## config.mk

```make
export PLATFORM = ihp-sg13g2
export DESIGN_NAME = pc_gen
export DESIGN_NICKNAME = d
export VERILOG_FILES = /design/src/rtl/pc_gen_pkg.sv /design/src/rtl/pc_gen.sv
export SDC_FILE = /design/constraint.sdc
export NUM_CORES = 1
export LEC_CHECK = 0
export BUFFER_PORTS_ARGS = -buffer_cell sg13g2_buf_2
export CELL_PAD_IN_SITES_DETAIL_PLACEMENT = 1
export CELL_PAD_IN_SITES_GLOBAL_PLACEMENT = 1
export CORE_UTILIZATION = 45
export DETAILED_ROUTE_END_ITERATION = 10
export PLACE_DENSITY = 0.95
export SLEW_MARGIN = 20
export SYNTH_ARGS = -nofsm -noshare
export SYNTH_HDL_FRONTEND = slang
export SYNTH_SLANG_ARGS = --single-unit
```

## constraint.sdc

```tcl
create_clock -name clk -period 2.9 [get_ports clk]
set_input_delay 0.145 -clock clk [delete_from_list [all_inputs] [get_ports clk]]
set_output_delay 0.145 -clock clk [all_outputs]
set_load 0.005 [all_outputs]
```

## src/rtl/pc_gen_pkg.sv

```systemverilog
// Shared fetch-side types and constants: FSM encoding, default boot address, instruction size.
// Also holds the small address helpers that the PC generator and its users share.
package pc_gen_pkg;

  typedef enum logic [1:0] {
    BOOT = 2'd0,
    RUN  = 2'd1,
    HALT = 2'd2
  } fetch_state_e;

  localparam logic [31:0] DEFAULT_RESET_VECTOR = 32'h0000_0000;
  localparam logic [31:0] INSTR_BYTES          = 32'd4;

  function automatic logic [31:0] align_word(input logic [31:0] addr);
    return {addr[31:2], 2'b00};
  endfunction

  function automatic logic is_misaligned(input logic [31:0] addr);
    return |addr[1:0];
  endfunction

endpackage

```

## src/rtl/pc_gen.sv

```systemverilog
// PC generator feeding instruction fetch; 1-cycle fetch latency, redirect/trap visible next cycle.
// Stall holds pc, pc_fetched and fetch_valid; trap and redirect override stall.
module pc_gen
  import pc_gen_pkg::*;
#(
  parameter logic [31:0] RESET_VECTOR = DEFAULT_RESET_VECTOR
) (
  input  logic        clk,
  input  logic        arst_n,
  input  logic        stall,
  input  logic        redirect_valid,
  input  logic [31:0] redirect_target,
  input  logic        trap_valid,
  input  logic [31:0] trap_vector,
  input  logic        halt_req,
  output logic [31:0] pc,
  output logic [31:0] pc_fetched,
  output logic        fetch_valid,
  output logic        misaligned,
  output logic [31:0] bad_addr,
  output logic        halted,
  output logic [31:0] fetch_count
);

  fetch_state_e state_q, state_d;
  logic [31:0]  pc_q, pc_d;
  logic [31:0]  pc_fetched_q, pc_fetched_d;
  logic         fetch_valid_q, fetch_valid_d;
  logic         misaligned_q, misaligned_d;
  logic [31:0]  bad_addr_q, bad_addr_d;
  logic         halted_q, halted_d;
  logic [31:0]  fetch_count_q, fetch_count_d;

  logic         advance;
  logic         take_target;
  logic [31:0]  target_addr;

  // Decide what happens this cycle; the register updates are applied below.
  always_comb begin
    state_d     = state_q;
    advance     = 1'b0;
    take_target = 1'b0;
    target_addr = 32'h0;

    unique case (state_q)
      BOOT: begin
        state_d = RUN;
        advance = !stall;
      end
      RUN: begin
        if (trap_valid) begin
          take_target = 1'b1;
          target_addr = trap_vector;
        end else if (redirect_valid) begin
          take_target = 1'b1;
          target_addr = redirect_target;
        end else if (halt_req) begin
          state_d = HALT;
        end else if (!stall) begin
          advance = 1'b1;
        end
      end
      HALT: begin
        if (trap_valid) begin
          state_d     = RUN;
          take_target = 1'b1;
          target_addr = trap_vector;
        end
      end
      default: state_d = BOOT;
    endcase
  end

  always_comb begin
    pc_d          = pc_q;
    pc_fetched_d  = pc_fetched_q;
    fetch_valid_d = fetch_valid_q;
    misaligned_d  = 1'b0;
    bad_addr_d    = bad_addr_q;
    fetch_count_d = fetch_count_q;
    halted_d      = (state_d == HALT);

    if (take_target) begin
      // The fetch of the old pc is already in flight; kill it rather than let it reach decode.
      pc_d          = align_word(target_addr);
      fetch_valid_d = 1'b0;
      misaligned_d  = is_misaligned(target_addr);
      if (is_misaligned(target_addr)) begin
        bad_addr_d = target_addr;
      end
    end else if (advance) begin
      pc_fetched_d  = pc_q;
      fetch_valid_d = 1'b1;
      pc_d          = pc_q + INSTR_BYTES;
      fetch_count_d = fetch_count_q + 32'd1;
    end else if (state_q != RUN || state_d != RUN) begin
      // Boot under stall, halt entry and halted cycles present nothing; a RUN stall keeps its output.
      fetch_valid_d = 1'b0;
    end
  end

  always_ff @(posedge clk or negedge arst_n) begin
    if (!arst_n) begin
      state_q       <= BOOT;
      pc_q          <= RESET_VECTOR;
      pc_fetched_q  <= 32'h0;
      fetch_valid_q <= 1'b0;
      misaligned_q  <= 1'b0;
      bad_addr_q    <= 32'h0;
      halted_q      <= 1'b0;
      fetch_count_q <= 32'h0;
    end else begin
      state_q       <= state_d;
      pc_q          <= pc_d;
      pc_fetched_q  <= pc_fetched_d;
      fetch_valid_q <= fetch_valid_d;
      misaligned_q  <= misaligned_d;
      bad_addr_q    <= bad_addr_d;
      halted_q      <= halted_d;
      fetch_count_q <= fetch_count_d;
    end
  end

  assign pc          = pc_q;
  assign pc_fetched  = pc_fetched_q;
  assign fetch_valid = fetch_valid_q;
  assign misaligned  = misaligned_q;
  assign bad_addr    = bad_addr_q;
  assign halted      = halted_q;
  assign fetch_count = fetch_count_q;

endmodule

```

Word level (Yosys, flattened, before mapping)
Cells that the tools add are included.
W data, S select, Z words.

word-level totals
  output and inout port bits = 131
  logic and storage cells = 48
  bits in registers = 133

operators by class
  eq/ne operators = 5
  bitwise logic cells = 1
  multiplexer cells = 24
  reductions and logical operators = 8
  $add $sub $neg = 2

operator list
  operator                 count
  $mux W32                 5
  $pmux W32 S2             1
  $add A32 B1 Y32 const B  1
  $add A32 B3 Y32 const B  1
  $mux W1                  11
  $mux W2                  4
  $pmux W2 S3              1
  $eq A2 B2 Y1 const B     2
  $ne A2 B1 Y1 const B     2
  $pmux W1 S2              2
  $reduce_and A2 Y1        2
  $reduce_bool A3 Y1       1
  $eq A2 B1 Y1 const B     1
  $logic_not A2 Y1         1
  $reduce_bool A2 Y1       1
  $reduce_or A2 Y1         1
  $logic_not A1 Y1         1
  $logic_or A1 B1 Y1       1
  $not A1 Y1               1

Depth between registers and ports, before layout
Gate-level depths: netlist of the first run.

  depth in word-level cells = 9
  mapped depth = 10
  depth with buffers taken out = 5

Least setup slack after synthesis of the first run
No wires, ideal clock.

  path type = input to register
  start point = input port trap_valid
  end point = register bad_addr_q[30], in the netlist bad_addr[30]
  path slack = 1678 ps
  buffers on the path = 5
  required time = 2778 ps
  cell stages on the path = 10
  arrival = 1099 ps
  cells stage by stage = buf_4 nor2b_1 buf_4 a21o_1 a22oi_1 buf_2 and2_1 buf_2 buf_4 mux2_1

on the way
  word-level cells in the longest chain between the ends = 4

ends and longest elaborated chain
  element                             line                        RTL
  start: declaration                  pc_gen.sv:13                input logic trap_valid,
  $mux W32 (on tied branches)         pc_gen.sv:64, pc_gen.sv:51
  $pmux W32 S2                        pc_gen.sv:45                unique case (state_q)
  $reduce_or A2 Y1                    pc_gen_pkg.sv:19            return |addr[1:0];
  $reduce_and A2 Y1 (no source line)  -
  end signal: assignment              pc_gen.sv:118               bad_addr_q <= bad_addr_d;
  end: declaration                    pc_gen.sv:30                logic [31:0] bad_addr_q, bad_addr_d;

Several ways; a longest one is shown, not always the timed one.
A chain may end at the register's enable or synchronous reset.

Worst setup path in the final report of the first run
  start point = register state_q[0]
  end point = register bad_addr_q[24], in the netlist bad_addr[24]

on the way
  word-level cells in the longest chain between the ends = 4

ends and longest elaborated chain
  element                                       line              RTL
  start: declaration                            pc_gen.sv:25      fetch_state_e state_q, state_d;
  start signal: assignment                      pc_gen.sv:113     state_q <= state_d;
  $eq A2 B2 Y1 or $eq A2 B1 Y1 (tied branches)  pc_gen.sv:45
  $pmux W32 S2                                  pc_gen.sv:45
  $reduce_or A2 Y1                              pc_gen_pkg.sv:19
  $reduce_and A2 Y1 (no source line)            -

Several ways; a longest one is shown, not always the timed one.

==> results of run 1 <==
-- registers in the layout (all words and copies together), names as in the netlist --
signal       count
bad_addr        32
pc              30
halted           1
misaligned       1
fetch_valid      1
fetch_count     32
state_q          1
pc_fetched      30
-- layout by cell type (no fill, tap or decap), types with 9 or more instances in the layout --
master and n:
nor2_1 50, nor3_1 11, buf_1 63, nand2_1 36, mux2_1 44, nand4_1 19, buf_8 33, dfrbpq_1 128
a22oi_1 35, buf_2 196, a21o_1 11, nor4_1 9, o21ai_1 43, xnor2_1 21, buf_16 16, nand3_1 23
and4_1 10, xor2_1 12, a21oi_1 34, and2_1 21, inv_1 21
-- per-stage QoR --
stage | total power, mW | std cells | cell area (sq um) | setup WS [ps]
finish | 6.192 | 886 | 14780 | 995.7
CTS | 6.219 | 886 | 14780 | 1031
global route | 6.410 | 886 | 14780 | 884.7
floorplan | 3.414 | 637 | 11670 | 1678
detailed placement | 3.906 | 837 | 13280 | 796.3
global placement | 3.864 | 837 | 13280 | 910.6
-- layout make-up --
class                           instances  share of cell area, %
Multi-Input combinational cell        425                  31.31
Tie cell                                4                 0.1964
Sequential cell                       128                  42.42
Clock buffer                           49                  10.18
Inverter                               21                 0.7733
Timing Repair Buffer                  259                  15.12
-- worst paths after layout --
check	startpoint	to	slack [ps]	cells after the start
min in group clk	halt_req	fetch_valid	60	3
max in group asynchronous	arst_n	bad_addr[14]	2000	5
worst min register to register	fetch_count[31]	fetch_count[31]	270	1
worst min-delay path	arst_n	pc_fetched[30]	40	1
worst max register to register	state_q[0]	bad_addr[24]	1000	7
worst max-delay path	state_q[0]	bad_addr[24]	1000	7
-- routing by layer --
metal / vias up / track usage (%) / wire length [um]
Metal5: - / 0 / 0
Metal4: 0 / 0.1738 / 1143
Metal3: 137 / 17.02 / 13820
Metal2: 2790 / 27.51 / 16240
Metal1: 2846 / - / -
-- cell usage after synthesis (all sizes together) --
| library cell | instances | share of area [%] |
|---|---|---|
| nand2b | 3 | 0.23 |
| nor2 | 50 | 3.1 |
| and4 | 10 | 1.2 |
| or3 | 1 | 0.11 |
| buf | 59 | 5.4 |
| mux2 | 44 | 6.9 |
| dfrbpq | 128 | 54 |
| nor3 | 14 | 1.3 |
| and2 | 21 | 1.6 |
| or2 | 8 | 0.62 |
| nand3 | 23 | 1.8 |
| a21oi | 35 | 2.8 |
| tielo | 1 | 0.062 |
| nand4 | 19 | 1.8 |
| a21o | 11 | 1.2 |
| nor4 | 11 | 1.2 |
| nor2b | 8 | 0.62 |
| nand2 | 36 | 2.2 |
| and3 | 6 | 0.65 |
| o21ai | 43 | 3.3 |
| xor2 | 12 | 1.5 |
| xnor2 | 21 | 2.6 |
| nand3b | 7 | 0.76 |
| a221oi | 7 | 0.87 |
| inv | 21 | 0.98 |
| a22oi | 35 | 3.3 |
-- report_power, final --
group	internal (mW)	switching, mW	total, mW
Combinational	0.417	0.415	0.833
Clock	1.63	0.662	2.29
Sequential	2.87	0.193	3.06
-- cell families (layout without fill, tap and decap cells) --
family | Yosys count | in the layout | share of synthesized area, %
AOI/OAI and AO/OA | 131 | 131 | 11.45
other | 1 | 4 | 0.06229
muxes | 44 | 44 | 6.852
DFF | 128 | 128 | 53.82
and+or+nand+nor | 217 | 217 | 17.30
buffers and inverters | 80 | 329 | 6.401
xor gates and xnor gates | 33 | 33 | 4.111
-- worst reg2reg max path: cells and delay by family (launching register included) --
| kind | cells | stage delay, ps |
|---|---|---|
| AND/OR/NAND/NOR | 2 | 420 |
| multiplexers | 1 | 210 |
| AO/OA/AOI/OAI | 1 | 300 |
| buffers and inverters | 3 | 640 |
| flip-flops | 1 | 210 |
==> results.json, run 1 <==
{
  "die_y_um": 195.9,
  "rsz0062_at_grt": "false",
  "core-area_sq_um": 25450,
  "synth_seq_area_share_pct": 53.82,
  "fin_util_pct": 58.08,
  "finalSetupViolCount": 0,
  "cts_buffer_depth": 3,
  "synth_area_sq_um": 11650,
  "drc": 0,
  "finalWirelength_mm": 31.20,
  "clock.fmax_ghz": 0.5251,
  "dp_hpwl_mm": 23.78,
  "port_buffers": 196,
  "cp.arrival_ps": 2150,
  "num-nets-final": 958,
  "final-max-slew-violation-count": 0,
  "powerDensity_nw_per_um2": 418.9,
  "leakage_nw": 682.1,
  "antenna_left": 0,
  "cts_post_setup_buffers_inserted": 0,
  "track_usage_pct": 10.88,
  "hold_viol_final": 0,
  "startpoint_type": "register",
  "final_layout_size_suffix_gt1_share_pct": 28.33,
  "tapCellCount": 0,
  "grt_pass1_wl_mm": 47.32,
  "synth.avg_cell_area_sq_um": 18.38,
  "crit_fanout": 8,
  "ios": 201,
  "cts_tree": "built",
  "path_cells": "buf_1 > nor2b_1 > a22oi_1 > and2_1 > buf_1 > buf_1 > mux2_1",
  "holdCritPathClass": "input pin to asynchronous set/reset pin",
  "gp_congestion": 0.5863,
  "fin_crit_sh_pct": 65.67,
  "dr.first_iter.drc_count": 345,
  "hold-worst-slack_ps": 40.11,
  "drv_fanout": 1,
  "peakVddDrop_v": 0.01049,
  "cp.required_ps": 3140,
  "drt_pass1_iterations": 4,
  "cts_hold_buf": 0,
  "overflow": 0,
  "clock-skew-final_ps": 5.348,
  "ys_ff_latch": 128,
  "outcome": "finished with violations",
  "failed_checks": "max-fanout violations",
  "area_growth_pct": 26.86,
  "final.setup.tns_ps": 0,
  "cp.buffers_inverters": 3,
  "register_area_sq_um": 6271,
  "cp-end-kind": "register",
  "antenna_found_initial": 0,
  "numCtsBuffers": 49,
  "cp_top_family": "buffers and inverters",
  "min_period_ps": 1904,
  "clock_sinks": 128,
  "die_area_sq_um": 38380,
  "antenna_cells": 0,
  "clk_pin_slew_worst_paths_ps": 20,
  "multi_input_area_sq_um": 4629,
  "htree_levels": 5,
  "initial_core_util_pct": 45.78,
  "grt_max_degree": 17,
  "n_fill_cell": 1638,
  "worst_slew_pin_slew_ps": 481.6,
  "cts_resized": 0,
  "clock-root-buffer": "buf_8",
  "cpMaxStageDelayCell": "a22oi_1",
  "ys_warn_count": 1,
  "worstSetupPathType": "register to register",
  "fp-row-count": 42,
  "cpPeakStageDelay_ps": 300,
  "die_w_um": 195.9,
  "crit_path_frequent_cell": "buf_1",
  "grt_pass1_vias": 6141,
  "wl_per_cell_um": 35.22,
  "drv_cap": 0,
  "detail_route.vias_per_cell": 6.516,
  "clk_latency_ps": 370,
  "synthDistinctLibCells": 32,
  "relSlewSlack_pct": 80.79,
  "syn_inst": 634,
  "vias": 5773
}
Note: power is estimated with default switching activity, not from simulation.
==> inputs of run 2 (changes only) <==
Settings changed: ABC_AREA from default to 1, CORE_UTILIZATION 45 to 41, PLACE_DENSITY 0.95 to 0.9.
Clock period 2.9 ns to 1.8 ns, I/O delays scaled along.
==> run 2 against run 1 <==
  * The run ends with max-fanout violations, negative setup slack unresolved
  * Routed wire length up 8.4%
  * Synthesized area down 6.8%
  * Via count increased by 7.8%
  * First-iteration DRC count rose by 25%
  * Largest power group unchanged
  * Die area grew 1.9%
==> results.json, run 2 <==
{
  "finalSetupViolCount": 15,
  "die_y_um": 197.8,
  "synth_comb_area_leader": "simple AND/OR/NAND/NOR gates",
  "grt_pass1_wl_mm": 50.78,
  "relSlewSlack_pct": 87.87,
  "yosys.area_share.simple_pct": 17.11,
  "powerDensity_nw_per_um2": 840.2,
  "drc": 0,
  "cp.arrival_ps": 2580,
  "vias": 6223,
  "crit_fanout": 4,
  "worst_slew_pin_slew_ps": 304.1,
  "tapCellCount": 0,
  "clock.fmax_ghz": 0.4256,
  "dp_hpwl_mm": 23.25,
  "die_area_sq_um": 39110,
  "fin_util_pct": 59.40,
  "synth_top_flop_cell": "dfrbpq_1",
  "cp.required_ps": 2030,
  "antenna_found_initial": 0,
  "die_w_um": 197.8,
  "synth.most_common_cell": "dfrbpq_1",
  "dpl_cell_area_sq_um": 13240,
  "cts_buffer_depth": 3,
  "htree_levels": 5,
  "gp_congestion": 0.5860,
  "ys_ff_latch": 128,
  "fp-row-count": 42,
  "track_usage_pct": 11.51,
  "final-max-slew-violation-count": 0,
  "synth.avg_cell_area_sq_um": 17.13,
  "setup_slack_ps": -549.9,
  "muxShareOfSynthArea_pct": 5.012,
  "cts_tree": "built",
  "outcome": "finished with violations",
  "num-nets-final": 1082,
  "grt_max_degree": 17,
  "worstSetupPathType": "register to register",
  "failed_checks": "max-fanout violations, negative setup slack",
  "wl_per_cell_um": 33.41,
  "ios": 201,
  "synth_area_leaders": "dfrbpq_1 58%, a22oi_1 5.6%, nor2_1 5.5%",
  "final_cell_mix": "206 x buf_2, 152 x buf_1, 120 x dfrbpq_1, 76 x nor2_1, 64 x nand2_1",
  "yosys-top-cells-count": "128 x dfrbpq_1, 83 x nor2_1, 75 x nand2_1, 64 x inv_1, 56 x a22oi_1",
  "hold-worst-slack_ps": 27.21,
  "syn_inst": 634,
  "n_fill_cell": 1708,
  "clock_sinks": 128,
  "dp_cells": 909,
  "numCtsBuffers": 49,
  "register_area_sq_um": 6285,
  "synth_compound_area_share_pct": 11.21,
  "port_buffers": 196,
  "rsz0062_at_grt": "true",
  "multi_input_area_sq_um": 4046,
  "area_growth_pct": 40.84,
  "initial_core_util_pct": 42.17,
  "detail_route.vias_per_cell": 6.149,
  "dr.first_iter.drc_count": 432,
  "final_area_sq_um": 15300,
  "antenna_left": 0,
  "ys_warn_count": 1,
  "drv_fanout": 1,
  "antenna_cells": 0,
  "drt_pass1_iterations": 5,
  "min_period_ps": 2350,
  "final_layout_size_suffix_gt1_share_pct": 31.23,
  "hold_viol_final": 0,
  "drv_cap": 0,
  "clock-skew-final_ps": 11.14,
  "synth_xor_xnor_area_share_pct": 2.940,
  "clk_latency_ps": 370,
  "overflow": 0,
  "fin_crit_sh_pct": 130.5,
  "clk_pin_slew_worst_paths_ps": 20,
  "grt_pass1_vias": 6574,
  "final_common_cell": "buf_2",
  "startpoint_type": "register",
  "final_cell_count_no_fill": 1012,
  "synthDistinctLibCells": 28,
  "yosysTopAreaCellShare_pct": 57.74,
  "clock-root-buffer": "buf_8",
  "peakVddDrop_v": 0.01513,
  "synth_area_sq_um": 10860,
  "leakage_nw": 656.1,
  "synth_top_area_cell": "dfrbpq_1",
  "synth_seq_area_share_pct": 57.74,
  "cp-end-kind": "register",
  "finalWirelength_mm": 33.81,
  "holdCritPathClass": "input pin to register",
  "core-area_sq_um": 25760
}
-- run 2: cell count changes in the layout (fill, tap and decap cells not counted), sizes merged, moves of 21 or more --
cell   before  now
inv        21   68
a22oi      35   56
buf       308  409
and2       21    0
nand2      36   77
nor2       50   89
-- run 2: layout make-up --
| class | count | share of cell area (%) |
|---|---|---|
| Multi-Input combinational cell | 402 | 26.45 |
| Timing Repair Buffer | 359 | 19.75 |
| Inverter | 68 | 2.609 |
| Tie cell | 4 | 0.1898 |
| Clock buffer | 51 | 9.926 |
| Sequential cell | 128 | 41.08 |
-- run 2: path summary, 6_finish.rpt --
path | from | cells past startpoint | endpoint | slack, ps
max | pc[3] | 17 | pc[29] | -550
min | redirect_valid | 5 | halted | 30
max reg2reg | pc[3] | 17 | pc[29] | -550
min reg2reg | pc_fetched[26] | 2 | pc_fetched[26] | 290
max in group asynchronous | arst_n | 4 | fetch_count[10] | 1140
min in group asynchronous | arst_n | 2 | pc_fetched[21] | 150
-- run 2: timing repair --
item / 4_1_cts / 5_1_grt
pin swaps: 16 / 24
hold endpoints to repair: 1 / 0
hold buffers: 1 / 0
setup buffers: 69 / 23
endpoints found under the setup margin: 14 / 34
resized for setup: 10 / 31
-- run 2: per-stage QoR --
step	setup WS [ps]	total power, mW	setup TNS, ps
2_1_floorplan	-294.1	7.204	-1896
3_3_place_gp	-95.17	8.772	-456.6
3_5_place_dp	-227.6	8.923	-1512
4_1_cts	-167.9	12.73	-1174
5_1_grt	-682.2	13.42	-5460
6_report	-549.9	12.85	-3361
-- run 2: where the power goes --
group | switching (mW) | internal (mW)
Combinational | 1.85 | 1.38
Sequential | 0.489 | 5.40
Clock | 1.10 | 2.64
Total | 3.44 | 9.42
-- run 2: worst max-delay path, cell delays in order (launching register included) --
cell,delay (ps)
dfrbpq_2,180
nand2_2,60
nor3_2,90
nand4_1,190
nor3_2,160
nand4_1,110
buf_2,110
nor3_2,90
nand4_1,180
nor3_2,150
nand4_1,120
buf_2,120
nor2_2,110
buf_1,100
nand3_1,130
nand2_1,80
nand3_1,110
a21oi_2,110
-- run 2: logic make-up (layout without fill, tap and decap cells) --
family / count (synthesis) / in the layout
AND/OR/NAND/NOR: 228 / 228
flip-flops: 128 / 128
AO/OA/AOI/OAI: 122 / 122
buffers and inverters: 103 / 478
multiplexers: 30 / 30
XOR/XNOR: 22 / 22
other: 1 / 4
-- run 2: layer usage --
layer | vias to the layer above | routed length (um) | GRT usage (%) | part of all wire (%)
Metal3 | 238 | 14170 | 16.73 | 42
Metal2 | 3001 | 17690 | 29.71 | 52
Metal4 | 3 | 1957 | 1.145 | 5.8
Metal5 | - | 4 | 0 | 0.012
Metal1 | 2981 | - | - | -
==> inputs of run 3 (changes only) <==
Settings changed: BUFFER_PORTS_ARGS -buffer_cell sg13g2_buf_2 to default, CORE_UTILIZATION 41 to 48, DONT_BUFFER_PORTS from default to 1, PLACE_DENSITY 0.9 to 0.89.
==> run 3 against run 2 <==
  * Final cell count down 19%
  * Register-to-register slack gained 20 ps
  * Hold slack got worse by 52 ps
  * First-iteration DRC count down 17%
  * Combinational power decreased by 28%
  * Sequential power rose by 4.4%
  * Fmax grew 0.92%
  * Via count fell by 9.1%
  * The run ends with negative hold slack, max-fanout violations, negative setup slack unresolved
  * Largest cell class unchanged
  * Setup slack better by 21 ps
  * Routed wire length shrank 4.5%
  * Total power down 5.0%
  * Core utilization up 3.1 points
==> results.json, run 3 (synthesized netlist as in run 2, its figures left out) <==
{
  "cp.buffers_inverters": 3,
  "clock.fmax_ghz": 0.4295,
  "powerDensity_nw_per_um2": 884.4,
  "peakVddDrop_v": 0.02267,
  "drt_pass1_iterations": 5,
  "dr.first_iter.drc_count": 360,
  "overflow": 0,
  "path_cells": "nand2_2 > nor3_2 > nand4_1 > buf_2 > nor3_2 > nand4_1 > buf_2 > nor3_2 > nand4_1 > nor3_2 > nand4_1 > buf_2 > nor2_2 > nand3_1 > nand2_1 > nand3_1 > a21oi_2",
  "numCtsBuffers": 49,
  "antenna_found_initial": 0,
  "clk_pin_slew_worst_paths_ps": 20,
  "grt_max_degree": 129,
  "worstSetupPathType": "register to register",
  "antenna_left": 0,
  "cp.required_ps": 2040,
  "cpPeakStageDelay_ps": 240,
  "min_period_ps": 2328,
  "power.total_mw": 12.21,
  "cpMaxStageDelayCell": "nand4_1",
  "initial_core_util_pct": 49.20,
  "finalWirelength_mm": 32.31,
  "die_w_um": 185.4,
  "die_y_um": 185.4,
  "die_area_sq_um": 34390,
  "tapCellCount": 0,
  "final_layout_size_suffix_gt1_share_pct": 15.57,
  "final-max-slew-violation-count": 0,
  "rsz0062_at_grt": "true",
  "drv_fanout": 3,
  "port_buffers": 0,
  "clock_sinks": 128,
  "final_cell_mix": "132 x buf_1, 122 x dfrbpq_1, 72 x nor2_1, 67 x nand2_1, 58 x inv_1",
  "dp_hpwl_mm": 20.77,
  "fp-row-count": 39,
  "outcome": "finished with violations",
  "hold_viol_final": 25,
  "ios": 201,
  "fin_crit_sh_pct": 129.4,
  "cts_tree": "built",
  "vias": 5655,
  "clk_latency_ps": 360,
  "setup_slack_ps": -528.5,
  "cp-end-kind": "register",
  "track_usage_pct": 12.54,
  "drv_cap": 0,
  "final.setup.tns_ps": -5338,
  "antenna_cells": 0,
  "num-nets-final": 890,
  "failed_checks": "negative hold slack, max-fanout violations, negative setup slack",
  "wl_per_cell_um": 39.30,
  "fin_util_pct": 62.52,
  "relSlewSlack_pct": 89.86,
  "detail_route.vias_per_cell": 6.880,
  "core-area_sq_um": 22080,
  "clock-root-buffer": "buf_8",
  "area_growth_pct": 27.08,
  "leakage_nw": 534.8,
  "worst_slew_pin_slew_ps": 254.3,
  "clock-skew-final_ps": 7.176,
  "crit_fanout": 4,
  "final_cell_count_no_fill": 822,
  "grt_pass1_wl_mm": 47.19,
  "finalSetupViolCount": 18,
  "grt_pass1_vias": 5779,
  "hold-worst-slack_ps": -24.61,
  "cp_top_family": "simple AND/OR/NAND/NOR gates",
  "startpoint_type": "register",
  "cp.arrival_ps": 2570,
  "cts_buffer_depth": 3,
  "dp_cells": 689,
  "gp_congestion": 0.6155,
  "drc": 0,
  "final_common_cell": "buf_1",
  "htree_levels": 5,
  "holdCritPathClass": "input pin to asynchronous set/reset pin"
}
[run 3: cell count changes in the layout (fill, tap and decap cells not counted), moves of 2 or more]
cell / change
dfrbpq_1: +2
buf_1: -20
buf_16: +2
inv_1: +2
buf_2: -189
nand2_2: -3
nor2_2: +4
dlygate4sd3_1: +16
nor2_1: -4
nand2_1: +3
dfrbpq_2: -2
[run 3: cell type report]
| class | count | area [sq um] |
|---|---|---|
| inverters | 68 | 391.9 |
| clock buffers | 53 | 1533 |
| multi-input cells | 402 | 4055 |
| fillers | 1355 | 8274 |
| flip-flops and latches | 128 | 6281 |
| repair buffers | 167 | 1513 |
| tie cells | 4 | 29.03 |
[run 3: power breakdown]
part	switching, mW	internal (mW)
logic	1.44	0.885
registers	0.749	5.40
clock network	1.08	2.65
total	3.27	8.94
[run 3: path summary, 6_finish.rpt]
path | from | to | slack [ps] | cells after the start
setup / recovery | pc[2] | pc[29] | -530 | 17
setup reg to reg | pc[2] | pc[29] | -530 | 17
hold reg to reg | pc_fetched[22] | pc_fetched[22] | 300 | 2
max in group asynchronous | arst_n | pc[30] | 1600 | 2
min in group clk | redirect_target[9] | bad_addr[9] | 10 | 3
hold / removal | arst_n | fetch_count[30] | -20 | 1
[run 3: per-stage QoR]
step	hold slack (ps)	cell area, sq um	worst slack [ps]
3_3_place_gp	188.5	11310	-116.1
2_1_floorplan	187.0	10950	-294.1
5_1_grt	-1.793	13800	-645.8
4_1_cts	-150.2	13770	-276.3
6_report	-24.61	13800	-528.5
3_5_place_dp	202.7	11310	-267.3
[run 3: routing by layer]
| metal | vias up | GRT usage [%] | wire, um |
|---|---|---|---|
| Metal1 | 2608 | - | - |
| Metal2 | 2815 | 32.89 | 16830 |
| Metal3 | 230 | 18.45 | 13790 |
| Metal4 | 2 | 0.3916 | 1662 |
| Metal5 | - | 0 | 24 |
[run 3: repair_timing]
| item | CTS | global route |
|---|---|---|
| endpoints found under the setup margin | 16 | 41 |
| hold buffers | 17 | 2 |
| pin swaps | 9 | 26 |
| resized for setup | 8 | 32 |
| hold endpoints to repair | 144 | 74 |
| setup buffers | 85 | 25 |
